$ cat src/rtl/tcm_pkg.sv
// Shared types for the TCM port arbiter: FSM state encoding and byte-lane width.
package tcm_pkg;

  typedef enum logic [1:0] {
    ST_IDLE  = 2'd0,
    ST_ISSUE = 2'd1,
    ST_WAIT  = 2'd2
  } state_e;

  localparam int BYTE_W = 8;

endpackage

$ cat src/rtl/rr_pick.sv
// Combinational cyclic priority encoder: first set req bit at or after prio_i.
module rr_pick #(
  parameter int N  = 4,
  parameter int IW = $clog2(N)
) (
  input  logic [N-1:0]  req_i,
  input  logic [IW-1:0] prio_i,
  output logic          valid_o,
  output logic [IW-1:0] idx_o
);

  localparam logic [IW:0] N_W = (IW+1)'(N);

  logic [N-1:0] req_rot;
  logic [IW:0]  sum;

  always_comb begin
    // Rotate so bit 0 is the master at prio_i; the lowest set bit then wins.
    req_rot = (req_i >> prio_i) | (req_i << (N_W - {1'b0, prio_i}));
    valid_o = 1'b0;
    sum     = '0;
    for (int i = N-1; i >= 0; i--) begin
      if (req_rot[i]) begin
        valid_o = 1'b1;
        sum     = {1'b0, prio_i} + (IW+1)'(i);
      end
    end
    if (sum >= N_W) sum = sum - N_W;
    idx_o = sum[IW-1:0];
  end

endmodule

$ cat src/rtl/tcm_arbiter.sv
// Round-robin arbiter sharing one TCM RAM port among N masters; one access at a time,
// registered command, RAM response routed combinationally back to the granted master.
module tcm_arbiter
  import tcm_pkg::*;
#(
  parameter int N_MASTERS  = 4,
  parameter int DATA_WIDTH = 32,
  parameter int N_ENTRIES  = 1024,
  parameter int ADDRW      = $clog2(N_ENTRIES)
) (
  input  logic                                     clk_i,
  input  logic                                     rstn_i,
  input  logic [N_MASTERS-1:0]                     m_req_i,
  input  logic [N_MASTERS-1:0]                     m_we_i,
  input  logic [N_MASTERS*(DATA_WIDTH/BYTE_W)-1:0] m_be_i,
  input  logic [N_MASTERS*ADDRW-1:0]               m_addr_i,
  input  logic [N_MASTERS*DATA_WIDTH-1:0]          m_data_i,
  output logic [N_MASTERS-1:0]                     m_ready_o,
  output logic [DATA_WIDTH-1:0]                    m_data_o,
  output logic                                     mem_en_o,
  output logic                                     mem_we_o,
  output logic [DATA_WIDTH/BYTE_W-1:0]             mem_be_o,
  output logic [ADDRW-1:0]                         mem_addr_o,
  output logic [DATA_WIDTH-1:0]                    mem_data_o,
  input  logic [DATA_WIDTH-1:0]                    mem_data_i,
  input  logic                                     mem_ready_i
);

  localparam int BE_W = DATA_WIDTH / BYTE_W;
  localparam int GW   = $clog2(N_MASTERS);

  state_e                state_q;
  logic [GW-1:0]         prio_q, prio_d, gnt_q;
  logic                  pick_valid;
  logic [GW-1:0]         pick_idx;
  logic                  done;
  logic                  mem_en_q, mem_we_q;
  logic [BE_W-1:0]       mem_be_q;
  logic [ADDRW-1:0]      mem_addr_q;
  logic [DATA_WIDTH-1:0] mem_data_q;

  logic [BE_W-1:0]       be_a   [N_MASTERS];
  logic [ADDRW-1:0]      addr_a [N_MASTERS];
  logic [DATA_WIDTH-1:0] data_a [N_MASTERS];

  for (genvar k = 0; k < N_MASTERS; k++) begin : g_split
    assign be_a[k]   = m_be_i[k*BE_W +: BE_W];
    assign addr_a[k] = m_addr_i[k*ADDRW +: ADDRW];
    assign data_a[k] = m_data_i[k*DATA_WIDTH +: DATA_WIDTH];
  end

  rr_pick #(.N(N_MASTERS), .IW(GW)) u_pick (
    .req_i   (m_req_i),
    .prio_i  (prio_q),
    .valid_o (pick_valid),
    .idx_o   (pick_idx)
  );

  always_comb begin
    if (gnt_q == GW'(N_MASTERS-1)) prio_d = '0;
    else                           prio_d = gnt_q + 1'b1;
  end

  // A response landing while reset is applied is dropped; the master re-requests.
  assign done = (state_q == ST_WAIT) && mem_ready_i && rstn_i;

  always_comb begin
    m_ready_o = '0;
    if (done) m_ready_o[gnt_q] = 1'b1;
  end

  assign m_data_o   = mem_data_i;
  assign mem_en_o   = mem_en_q;
  assign mem_we_o   = mem_we_q;
  assign mem_be_o   = mem_be_q;
  assign mem_addr_o = mem_addr_q;
  assign mem_data_o = mem_data_q;

  always_ff @(posedge clk_i) begin
    if (!rstn_i) begin
      state_q    <= ST_IDLE;
      prio_q     <= '0;
      gnt_q      <= '0;
      mem_en_q   <= 1'b0;
      mem_we_q   <= 1'b0;
      mem_be_q   <= '0;
      mem_addr_q <= '0;
      mem_data_q <= '0;
    end else begin
      mem_en_q <= 1'b0;
      unique case (state_q)
        ST_IDLE: begin
          if (pick_valid) begin
            gnt_q      <= pick_idx;
            mem_en_q   <= 1'b1;
            mem_we_q   <= m_we_i[pick_idx];
            mem_be_q   <= be_a[pick_idx];
            mem_addr_q <= addr_a[pick_idx];
            mem_data_q <= data_a[pick_idx];
            state_q    <= ST_ISSUE;
          end
        end
        ST_ISSUE: state_q <= ST_WAIT;
        ST_WAIT: begin
          if (mem_ready_i) begin
            prio_q  <= prio_d;
            state_q <= ST_IDLE;
          end
        end
        default: state_q <= ST_IDLE;
      endcase
    end
  end

endmodule

$ cat config.mk
export PLATFORM = ihp-sg13g2
export DESIGN_NAME = tcm_arbiter
export DESIGN_NICKNAME = d
export VERILOG_FILES = /design/src/rtl/tcm_pkg.sv /design/src/rtl/rr_pick.sv /design/src/rtl/tcm_arbiter.sv
export SDC_FILE = /design/constraint.sdc
export NUM_CORES = 1
export LEC_CHECK = 0
export ABC_AREA = 1
export BUFFER_PORTS_ARGS = -buffer_cell sg13g2_buf_2
export CORE_MARGIN = 20
export CORE_UTILIZATION = 35
export CTS_CLUSTER_SIZE = 5
export DETAILED_ROUTE_END_ITERATION = 8
export GPL_TIMING_DRIVEN = 0
export PLACE_DENSITY = 0.64
export SLEW_MARGIN = 40
export SYNTH_ARGS = -nofsm -noshare
export SYNTH_HDL_FRONTEND = slang
export SYNTH_HIERARCHICAL = 1
export SYNTH_SLANG_ARGS = --single-unit
$ cat constraint.sdc
create_clock -name clk_i -period 2.8 [get_ports clk_i]
set_input_delay 0.14 -clock clk_i [delete_from_list [all_inputs] [get_ports clk_i]]
set_output_delay 0.14 -clock clk_i [all_outputs]
set_load 0.005 [all_outputs]
$ cat ihp-sg13g2_excerpts/config.mk
# From ihp-sg13g2/config.mk (excerpt)
# A value set with ?= is a default, which the design's own settings replace.
export DONT_USE_CELLS += \
sg13g2_lgcp_1 \
sg13g2_sighold \
sg13g2_slgcp_1 \
sg13g2_dfrbp_2
export CORE_MARGIN ?= 17.5
export PLACE_DENSITY ?= 0.65
export MIN_ROUTING_LAYER    ?= Metal2
export MAX_ROUTING_LAYER    ?= Metal5
$ cat ihp-sg13g2_excerpts/tech.lef
# From ihp-sg13g2/lef/sg13g2_tech.lef (excerpt)
LAYER Metal2
  TYPE ROUTING ;
  DIRECTION VERTICAL ;
  PITCH 0.48 ;
  WIDTH 0.20 ;
END Metal2
LAYER Metal3
  TYPE ROUTING ;
  DIRECTION HORIZONTAL ;
  PITCH 0.42 ;
  WIDTH 0.20 ;
END Metal3
LAYER Metal4
  TYPE ROUTING ;
  DIRECTION VERTICAL ;
  PITCH 0.48 ;
  WIDTH 0.20 ;
END Metal4
LAYER Metal5
  TYPE ROUTING ;
  DIRECTION HORIZONTAL ;
  PITCH 0.42 ;
  WIDTH 0.20 ;
END Metal5
# From ihp-sg13g2/lef/sg13g2_stdcell.lef (excerpt)
SITE CoreSite
  CLASS CORE ;
  SIZE 0.48 BY 3.78 ;
END CoreSite
$ cat ihp-sg13g2_excerpts/setRC.tcl
# From ihp-sg13g2/setRC.tcl (excerpt)
# kohm/um and pF/um, for estimates until the routed wires are extracted.
set_layer_rc -layer Metal2 -resistance 2.53519E-03 -capacitance 1.69121E-04
set_layer_rc -layer Metal3 -resistance 1.54329E-03 -capacitance 1.82832E-04
set_layer_rc -layer Metal4 -resistance 6.31424E-04 -capacitance 1.66454E-04
set_layer_rc -layer Metal5 -resistance 6.84051E-04 -capacitance 8.57431E-05
set_wire_rc -signal -resistance 2.07259E-03 -capacitance 1.73072E-04
set_wire_rc -clock -resistance 2.48603E-03 -capacitance 1.44812E-04
$ cat ihp-sg13g2_excerpts/cells.lib
/* An excerpt, not the whole library; the values are those that the flow read. Cells: for some kinds
   of gate, the type with the most total area after synthesis of run 1. It also covers part of the
   worst setup path after layout of run 1. Some of that path's arcs have their delay table, with
   only the index points near the path's slews and loads. Everything else is left out. */
/* ihp-sg13g2/lib/sg13g2_stdcell_typ_1p20V_25C.lib */
library (sg13g2_stdcell_typ_1p20V_25C) {
  delay_model : table_lookup;
  capacitive_load_unit (1,pf);
  leakage_power_unit : "1pW";
  time_unit : "1ns";
  voltage_unit : "1V";
  nom_temperature : 25;
  nom_voltage : 1.2;
  operating_conditions (sg13g2_stdcell_typ_1p20V_25C) {
    process : 1;
    temperature : 25;
    voltage : 1.2;
  }
  lu_table_template (TIMING_DELAY_7x7ds1) {
    variable_1 : input_net_transition;
    variable_2 : total_output_net_capacitance;
  }
  cell (sg13g2_a21oi_1) {
    area : 9.072;
    cell_leakage_power : 114.477;
    pin (Y) {
      direction : "output";
      function : "!((A1*A2)+B1)";
      timing () {
        related_pin : "A1";
        timing_sense : negative_unate;
        timing_type : combinational;
        cell_rise (TIMING_DELAY_7x7ds1) {
          index_1 ("0.0186, 0.0966");
          index_2 ("0.001, 0.0234");
          values ( \
            "0.0469102, 0.178703", \
            "0.0726478, 0.211162" \
          );
        }
      }
    }
    pin (A1) {
      direction : "input";
      capacitance : 0.00301392;
    }
    pin (A2) {
      direction : "input";
      capacitance : 0.00304949;
    }
    pin (B1) {
      direction : "input";
      capacitance : 0.00287829;
    }
  }
  cell (sg13g2_buf_8) {
    area : 23.5872;
    cell_leakage_power : 692.69;
    pin (X) {
      direction : "output";
      function : "A";
      timing () {
        related_pin : "A";
        timing_sense : positive_unate;
        timing_type : combinational;
        cell_rise (TIMING_DELAY_7x7ds1) {
          index_1 ("0.0186, 0.0966, 0.174, 0.3294");
          index_2 ("0.001, 0.1872");
          values ( \
            "0.0558704, 0.128711", \
            "0.0936785, 0.167695", \
            "0.118276, 0.194256", \
            "0.153844, 0.234287" \
          );
        }
      }
    }
    pin (A) {
      direction : "input";
      capacitance : 0.00856578;
    }
  }
  cell (sg13g2_dfrbpq_1) {
    area : 48.9888;
    cell_leakage_power : 510.516;
    pin (Q) {
      direction : "output";
      function : "IQ";
      timing () {
        related_pin : "CLK";
        timing_sense : non_unate;
        timing_type : rising_edge;
        cell_rise (TIMING_DELAY_7x7ds1) {
          index_1 ("0.0186, 0.0966");
          index_2 ("0.039, 0.0648");
          values ( \
            "0.264872, 0.336742", \
            "0.303134, 0.374646" \
          );
        }
      }
    }
    pin (CLK) {
      direction : "input";
      capacitance : 0.00276968;
    }
    pin (D) {
      direction : "input";
      capacitance : 0.00141962;
    }
    pin (RESET_B) {
      direction : "input";
      capacitance : 0.00508666;
    }
    ff (IQ,IQN) {
      clear : "RESET_B'";
      clocked_on : "CLK";
      next_state : "D";
    }
  }
  cell (sg13g2_inv_4) {
    area : 10.8864;
    pin (Y) {
      direction : "output";
      function : "!(A)";
      timing () {
        related_pin : "A";
        timing_sense : negative_unate;
        timing_type : combinational;
        cell_rise (TIMING_DELAY_7x7ds1) {
          index_1 ("0.0186, 0.0966, 0.174");
          index_2 ("0.001, 0.0936");
          values ( \
            "0.01671, 0.0844096", \
            "0.031066, 0.126824", \
            "0.0379709, 0.16034" \
          );
        }
      }
    }
    pin (A) {
      direction : "input";
      capacitance : 0.0112211;
    }
  }
  cell (sg13g2_nand2_1) {
    area : 7.2576;
    cell_leakage_power : 81.2456;
    pin (Y) {
      direction : "output";
      function : "!(A*B)";
      timing () {
        related_pin : "A";
        timing_sense : negative_unate;
        timing_type : combinational;
        cell_fall (TIMING_DELAY_7x7ds1) {
          index_1 ("0.174, 0.3294");
          index_2 ("0.001, 0.0234");
          values ( \
            "0.0657727, 0.201198", \
            "0.083334, 0.257155" \
          );
        }
      }
      timing () {
        related_pin : "B";
        timing_sense : negative_unate;
        timing_type : combinational;
        cell_rise (TIMING_DELAY_7x7ds1) {
          index_1 ("0.0186, 0.0966");
          index_2 ("0.001, 0.0234");
          values ( \
            "0.0264791, 0.090237", \
            "0.0522366, 0.133473" \
          );
        }
      }
    }
    pin (A) {
      direction : "input";
      capacitance : 0.00288593;
    }
    pin (B) {
      direction : "input";
      capacitance : 0.00297812;
    }
  }
  cell (sg13g2_nor2b_1) {
    area : 9.072;
    cell_leakage_power : 130.258;
    pin (Y) {
      direction : "output";
      function : "!(A+!B_N)";
    }
    pin (A) {
      direction : "input";
      capacitance : 0.00292348;
    }
    pin (B_N) {
      direction : "input";
      capacitance : 0.00226593;
    }
  }
}
# Use of the excerpt's cells after synthesis of run 1
synth_cells_by_type:
  columns: ["cell_type", "n", "area_um2"]
  rows:
  - ["dfrbpq_1", 54, 2645.4]
  - ["nand2_1", 297, 2155.5]
  - ["a21oi_1", 58, 526.2]
  - ["buf_8", 14, 330.2]
  - ["nor2b_1", 26, 235.9]
  - ["inv_4", 1, 10.9]
  - ["types not in the excerpt (20)", 252, 2364.2]
  - ["all cells", 702, 8268.2]

# Cell delays on the worst setup path of the routed design of run 1
# With extracted wires. A load is pins plus wire; the timer also models wire resistance, so a delay can differ from the table's value at that load.
layout_launch:
  path_type: "flip-flop to flip-flop"
  launch_clock_arrival_ns: 0.1766
layout_path_arcs:
  columns: ["cell_type", "pins", "edge_in_out", "wire_delay_in_ns", "input_transition_ns", "load_pF", "arc_delay_ns", "out_arrival_ns"]
  rows:
  - ["dfrbpq_1", "CLK->Q", "rise->rise", 0.0000, 0.0333, 0.0438, 0.2850, 0.4616]
  - ["inv_1", "A->Y", "rise->fall", 0.0007, 0.1822, 0.0181, 0.1301, 0.5924]
  - ["nand3_1", "C->Y", "fall->rise", 0.0001, 0.1009, 0.0065, 0.0820, 0.6745]
  - ["nand2_2", "B->Y", "rise->fall", 0.0000, 0.0594, 0.0159, 0.0804, 0.7550]
  - ["nand2_1", "B->Y", "fall->rise", 0.0002, 0.0639, 0.0043, 0.0524, 0.8075]
  - ["nand2b_1", "B->Y", "rise->fall", 0.0001, 0.0389, 0.0036, 0.0553, 0.8629]
  - ["nand2_1", "A->Y", "fall->rise", 0.0000, 0.0368, 0.0079, 0.0490, 0.9119]
  - ["nand2_2", "B->Y", "rise->fall", 0.0001, 0.0454, 0.0094, 0.0608, 0.9728]
  - ["buf_8", "A->X", "fall->fall", 0.0001, 0.0408, 0.0384, 0.0866, 1.0594]
  - ["inv_4", "A->Y", "fall->rise", 0.0007, 0.0296, 0.0299, 0.0409, 1.1011]
  - ["buf_8", "A->X", "rise->rise", 0.0004, 0.0384, 0.0220, 0.0736, 1.1751]
  - ["buf_1", "A->X", "rise->rise", 0.0002, 0.0249, 0.0774, 0.2676, 1.4429]
  - ["buf_8", "A->X", "rise->rise", 0.0004, 0.3181, 0.0154, 0.1574, 1.6008]
  - ["buf_1", "A->X", "rise->rise", 0.0001, 0.0355, 0.0460, 0.1851, 1.7860]
  - ["nand2_1", "A->Y", "rise->fall", 0.0014, 0.1923, 0.0125, 0.1396, 1.9271]
  - ["nand3_1", "A->Y", "fall->rise", 0.0003, 0.1100, 0.0042, 0.0636, 1.9909]
  - ["nand2_1", "B->Y", "rise->fall", 0.0000, 0.0585, 0.0042, 0.0616, 2.0526]
  - ["a21oi_1", "A1->Y", "fall->rise", 0.0000, 0.0418, 0.0044, 0.0750, 2.1276]
layout_capture:
  arrival_ns: 2.1277
  required_ns: 2.8467
  path_slack_ns: 0.7190

==> results of run 1 <==
==> cell usage in the layout (no fill, tap or decap) <==
cell        n
a21oi_1    58
a21oi_2     1
buf_1      82
buf_16      1
buf_2     289
buf_4      17
buf_8      23
dfrbpq_1   54
inv_1      15
inv_2       3
inv_4       1
inv_8       1
nand2_1   297
nand2_2    16
nand2b_1   42
nand3_1    81
nand3b_1    1
nor2_1      6
nor2_2      4
nor2b_1    26
nor2b_2     3
nor3_1      7
o21ai_1     3
tiehi      54
xnor2_1     1
xor2_1      2
==> synth_stat cells <==
cell type	n	share of area [%]
nand2_1	297	26
nand3_1	81	8.9
a21oi_1	58	6.4
dfrbpq_1	54	32
nand2b_1	42	4.6
buf_1	37	3.2
nor2b_1	26	2.9
buf_4	17	3.0
nand2_2	16	2.1
buf_8	14	4.0
inv_1	13	0.86
buf_2	12	1.3
nor3_1	7	0.77
nor2_1	6	0.53
nor2_2	4	0.53
inv_2	3	0.26
nor2b_2	3	0.46
o21ai_1	3	0.33
xor2_1	2	0.35
a21oi_2	1	0.18
buf_16	1	0.55
inv_4	1	0.13
inv_8	1	0.22
nand3b_1	1	0.15
tiehi	1	0.088
xnor2_1	1	0.18
==> registers in the layout, summed over array words and instances, names as in the netlist <==
| signal | count |
|---|---|
| gnt_q | 2 |
| mem_addr_o | 10 |
| mem_be_o | 4 |
| mem_data_o | 32 |
| mem_en_o | 1 |
| mem_we_o | 1 |
| prio_q | 2 |
| state_q | 2 |
==> power by group through the flow <==
| stage | Combinational, mW | Sequential (mW) | Clock, mW |
|---|---|---|---|
| after global routing | 1.23 | 1.28 | 0.475 |
| after global placement | 1.05 | 1.28 | 0 |
| after floorplan | 0.648 | 1.28 | 0 |
| after detailed placement | 1.12 | 1.29 | 0 |
| after CTS | 1.12 | 1.28 | 0.453 |
| final | 1.10 | 1.28 | 0.440 |
==> how the worst min path moves through the flow <==
stage / startpoint / end / slack, ps
final: rstn_i / mem_data_o[10] / 160
after global routing: rstn_i / mem_data_o[10] / 150
after CTS: rstn_i / mem_data_o[10] / 160
after detailed placement: prio_q[0] / prio_q[0] / 330
after global placement: prio_q[0] / prio_q[0] / 330
after floorplan: mem_ready_i / state_q[1] / 280
==> routing by layer <==
metal / part of all wire, % / up-vias / global-route usage [%]
Metal1: - / 2947 / -
Metal2: 55 / 2302 / 24.3
Metal5: 0.021 / - / 0
Metal4: 1.1 / 2 / 0
Metal3: 44 / 58 / 16.2
==> layout make-up <==
class | count | area share (%)
tie | 54 | 3.35
sequential | 54 | 22.6
timing repair buffer | 322 | 24.2
buffer | 81 | 8.53
clock inverter | 2 | 0.0929
inverter | 18 | 1.04
clock buffer | 9 | 1.81
multi-input combinational | 548 | 38.4
==> cell families (layout without fill, tap and decap cells) <==
group                  count (synthesis)  count (layout)  synth area share (%)
flip-flops                            54              54                  32.0
AND/OR/NAND/NOR                      483             483                  47.0
other                                  1              54                0.0878
XOR/XNOR                               3               3                 0.527
buffers and inverters                 99             432                  13.6
AO/OA/AOI/OAI                         62              62                  6.87
==> through the flow <==
| stage | util [%] | hold slack, ps |
|---|---|---|
| after CTS | 51.9 | 156 |
| after detailed placement | 50.9 | 331 |
| after global placement | 49.5 | 332 |
| final | 51.9 | 163 |
| after floorplan | - | 277 |
| after global routing | 51.9 | 154 |
==> tightest hold or removal path, cell delays in order <==
cell	delay (ps)
buf_4	90
nand2_1	50
a21oi_1	30
==> impl_metrics.ini, run 1 <==
[status]
status = complete, no violations

[routing]
viasPerCell = 4.88
drt-pass1-iter-count = 4
routed-wl-metal4_um = 324
route.detailed.drc = 0
drtIter0Drc = 196
avgRoutedWirePerCell_um = 26.4
ant_nets = 0
via_count = 5309
wl_mm = 28.8
metal2_length_mm = 15.8
dr_wl_metal3_mm = 12.7

[worst_setup_path]
r2r_start = prio_q[1]
cp-end-kind = flip-flop
r2r_cells = 17
worst-path-stages = 17
worst-path-buf-inv = 7
crit_start = prio_q[1]
cp.arrival_ps = 2130
critPathMaxFanout = 8
crit_top_cell = nand2_1
start_kind = flip-flop
cp.required_ps = 2850
r2r_end = mem_data_o[8]
cp_cell_sequence = inv_1, nand3_1, nand2_2, nand2_1, nand2b_1, nand2_1, nand2_2, buf_8, inv_4, buf_8, buf_1, buf_8, buf_1, nand2_1, nand3_1, nand2_1, a21oi_1
cp-endpoint = mem_data_o[8]
cpLargestDelayFamily = buffers and inverters
slowest_delay_ps = 280
cp_slowest_cell = dfrbpq_1
path_class = flip-flop to flip-flop
r2r_slack_ps = 720

[floorplan]
die_w_um = 194
rows = 39
start_util_pct = 36.6
dieArea_um2 = 37500
ios = 311
tap_cells = 0
core_area_um2 = 22600
die_h_um = 194

[place]
hpwl_mm = 24.9
port_buffers = 277
post-place-cells = 1077
place_congestion = 0.655
pre_cts_ws_ps = 692
place_area_um2 = 11500

[finish]
fillers = 1482
multiInputGateArea_um2 = 4490
instances_no_fill = 1088
fin_area_um2 = 11700
drive_gt1_share_pct = 33.0
diodes = 0
seqCellArea_um2 = 2650
area_delta_synth_final_pct = 41.7
layout.nets = 1315

[timing]
drv_slew = 0
finClkSkew_ps = 4.69
setup_viol = 0
slew_headroom_pct = 87.3
fin_crit_sh_pct = 74.3
rsz0062_at_grt = false
fmax_mhz = 481
hold_violations = 0
layout_setup_ws_ps = 719
finalSetupTns_ps = 0
fin_crit_ps = 2080
drv_fanout = 0
worst_pin_slew_ps = 318

[logic_synthesis]
synth_seq_cells = 54
avgSynthCellArea_um2 = 11.8
seq_area_frac_synth_pct = 32.0
yosys_warnings = 4
synth_cell_types = 26
syn_inst = 702
netlist_area_um2 = 8270

[clock_tree]
insertion_delay_ps = 180
clk_path_buf_depth = 2
htreeDepth = 3
clock-sinks = 54
cts_setup_buffers = 0
clkTransAtPathRegs_ps = 30
hold_buffers = 0
cts_resized = 0
cts_root_buf = buf_8
cts_buffers = 9
cts_tree = built

[pwr]
seq_power_share_pct = 45.3
internal_power_mw = 2.00
peakVddDrop_mv = 8.71
p_clk_share_pct = 15.6
p_sw_share_pct = 28.9
combPwrFrac_pct = 39.1
total_power_mw = 2.82
p_leak_nw = 725
p_switching_mw = 0.814
powerDensity_nw_per_um2 = 241

[global_route]
grt_usage_pct = 9.91
overflow = 0
first_global_vias = 5467
grt_max_degree = 9
antenna_found_initial = 0
grt_first_pass_wirelength_mm = 40.8

[job]
cap_violations = 0

[min_path]
holdCritPathClass = input pin to flip-flop
hold_depth = 3
(Power assumes the default switching activity.)
==> run 2, diff against run 1 <==
Settings changed: ABC_AREA 1 to 0, PLACE_DENSITY 0.64 to 0.68.
Clock period 2.8 ns to 2 ns, I/O delays scaled along.
==> impl_metrics.ini, run 2 <==
[job]
cap_violations = 0

[pwr]
seq_power_share_pct = 57.3
p_clk_share_pct = 13.9
p_sw_share_pct = 21.5
p_switching_mw = 0.626
internal_power_mw = 2.29
p_leak_nw = 580
combPwrFrac_pct = 28.8
peakVddDrop_mv = 3.35
powerDensity_nw_per_um2 = 294

[timing]
fmax_mhz = 556
drv_slew = 0
hold_violations = 0
fin_crit_ps = 1800
worst_pin_slew_ps = 394
setup_viol = 0
slew_headroom_pct = 84.3
finClkSkew_ps = 6.54
rsz0062_at_grt = false
fin_crit_sh_pct = 90.0
drv_fanout = 0

[logic_synthesis]
synth.top_cell.area_share_pct = 39.6
synth_seq_cells = 54
ys.flop_type = dfrbpq_1
synth_cell_types = 26
synth.area.top_cells = dfrbpq_1 40%, mux4_1 27%, o21ai_1 6.9%
yosys_warnings = 4
syn_inst = 351
synth_commonest_cells = 54 x dfrbpq_1, 51 x inv_1, 51 x o21ai_1, 47 x mux4_1, 47 x nand3_1
avgSynthCellArea_um2 = 19.0
yosysMostFrequentCell = dfrbpq_1
netlist_area_um2 = 6670
yosys.area.top_type = dfrbpq_1
seq_area_frac_synth_pct = 39.6

[global_route]
grtUsagemetal3_pct = 14.1
overflow = 0
grt_first_pass_wirelength_mm = 32.3
grt_usage_pct = 9.37
grtUsagemetal2_pct = 24.5
antenna_found_initial = 0
grt_use_metal4_pct = 0.115
first_global_vias = 4086
grt_max_degree = 9
busiest_layer = Metal2

[clock_tree]
htreeDepth = 3
cts_setup_buffers = 0
hold_buffers = 0
clock-sinks = 54
clk_path_buf_depth = 2
insertion_delay_ps = 230
cts_root_buf = buf_4
clkTransAtPathRegs_ps = 50
cts_buffers = 9
cts_tree = built

[place]
port_buffers = 278
place_area_um2 = 9770
hpwl_mm = 20.3
place_congestion = 0.647

[finish]
layout.nets = 946
fin_area_um2 = 9920
final_util_pct = 54.4
area_delta_synth_final_pct = 48.6
final_cell_mix = 294 x buf_2, 60 x buf_1, 54 x dfrbpq_1, 54 x tiehi, 53 x inv_1
diodes = 0
largest_reg_flops = 32
final_common_cell = buf_2
drive_gt1_share_pct = 44.5

[status]
status = complete, no violations

[routing]
ant_nets = 0
via_count = 3744
drt-pass1-iter-count = 4
avgRoutedWirePerCell_um = 31.8
viasPerCell = 5.21
route.detailed.drc = 0
wl_mm = 22.9
drtIter0Drc = 157

[worst_setup_path]
path_class = flip-flop to flip-flop
critPathMaxFanout = 8
r2r_start = prio_q[1]
cp-endpoint = mem_be_o[1]
cp-end-kind = flip-flop
crit_start = prio_q[1]
r2r_slack_ps = 200
r2r_cells = 11
cp.arrival_ps = 1910
r2r_end = mem_be_o[1]
start_kind = flip-flop
cp.required_ps = 2110

[floorplan]
core_area_um2 = 18200
rows = 35
dieArea_um2 = 31700
ios = 311
die_h_um = 178
start_util_pct = 36.6
tap_cells = 0
die_w_um = 178

[min_path]
holdCritPathClass = input pin to flip-flop
## run 2: logic make-up (layout without fill, tap and decap cells)
logic type / after synthesis / in the layout / share of synthesized area [%]
xor gates and xnor gates: 1 / 1 / 0.218
DFF: 54 / 54 / 39.6
AOI/OAI and AO/OA: 59 / 59 / 8.18
buffers and inverters: 115 / 430 / 14.7
and+or+nand+nor: 74 / 74 / 10.4
other: 1 / 54 / 0.109
muxes: 47 / 47 / 26.8
## run 2: cell type report
cell class / count / area [um2]
tie: 54 / 392
clock inverter: 2 / 10.9
multi-input combinational: 181 / 3040
fill: 1071 / 8310
inverter: 51 / 278
sequential: 54 / 2650
clock buffer: 9 / 131
timing repair buffer: 304 / 2720
buffer: 64 / 700
## run 2: worst min-delay path by stage
stage	cells after the start	endpoint	start	slack, ps
3_5_place_dp	2	mem_data_o[25]	mem_data_o[25]	290
3_3_place_gp	2	mem_data_o[2]	mem_data_o[2]	290
2_1_floorplan	3	state_q[1]	mem_ready_i	250
6_report	4	state_q[1]	mem_ready_i	110
5_1_grt	4	state_q[1]	mem_ready_i	100
4_1_cts	4	state_q[1]	mem_ready_i	90
## run 2: layer usage
layer / wire (um) / part of all wire, %
Metal2: 12600 / 55
Metal5: 0 / 0
Metal4: 554 / 2.4
Metal3: 9680 / 42
## run 2: critical path, stage by stage, from the launching register on
cell,delay [ps]
dfrbpq_1,220
nand2_1,70
a21oi_1,80
a221oi_1,140
buf_8,140
buf_16,70
buf_2,210
buf_8,140
buf_2,200
mux4_1,290
nand3_1,60
o21ai_1,50
## run 2: what timing repair did
item                       4_1_cts  5_1_grt
resized for setup                1        3
setup endpoints to repair       15       15
cloned                           0        0
## run 2: power by group through the flow
stage               logic, mW  registers (mW)  clock network (mW)
finish                  0.840            1.67               0.405
global placement        0.795            1.68                   0
global route            0.909            1.68               0.456
detailed placement      0.841            1.69                   0
floorplan               0.465            1.69                   0
CTS                     0.845            1.67               0.421
## run 2: through the flow
stage                     setup WS [ps]  cells  setup TNS [ps]  total power [mW]  hold WS (ps)
after global routing               75.6    719               0              3.04           103
final                               200    719               0              2.91           110
after floorplan                     806    404               0              2.15           250
after global placement              681    682               0              2.48           287
after CTS                          34.7    719               0              2.93          88.3
after detailed placement           -144    708           -1710              2.53           290
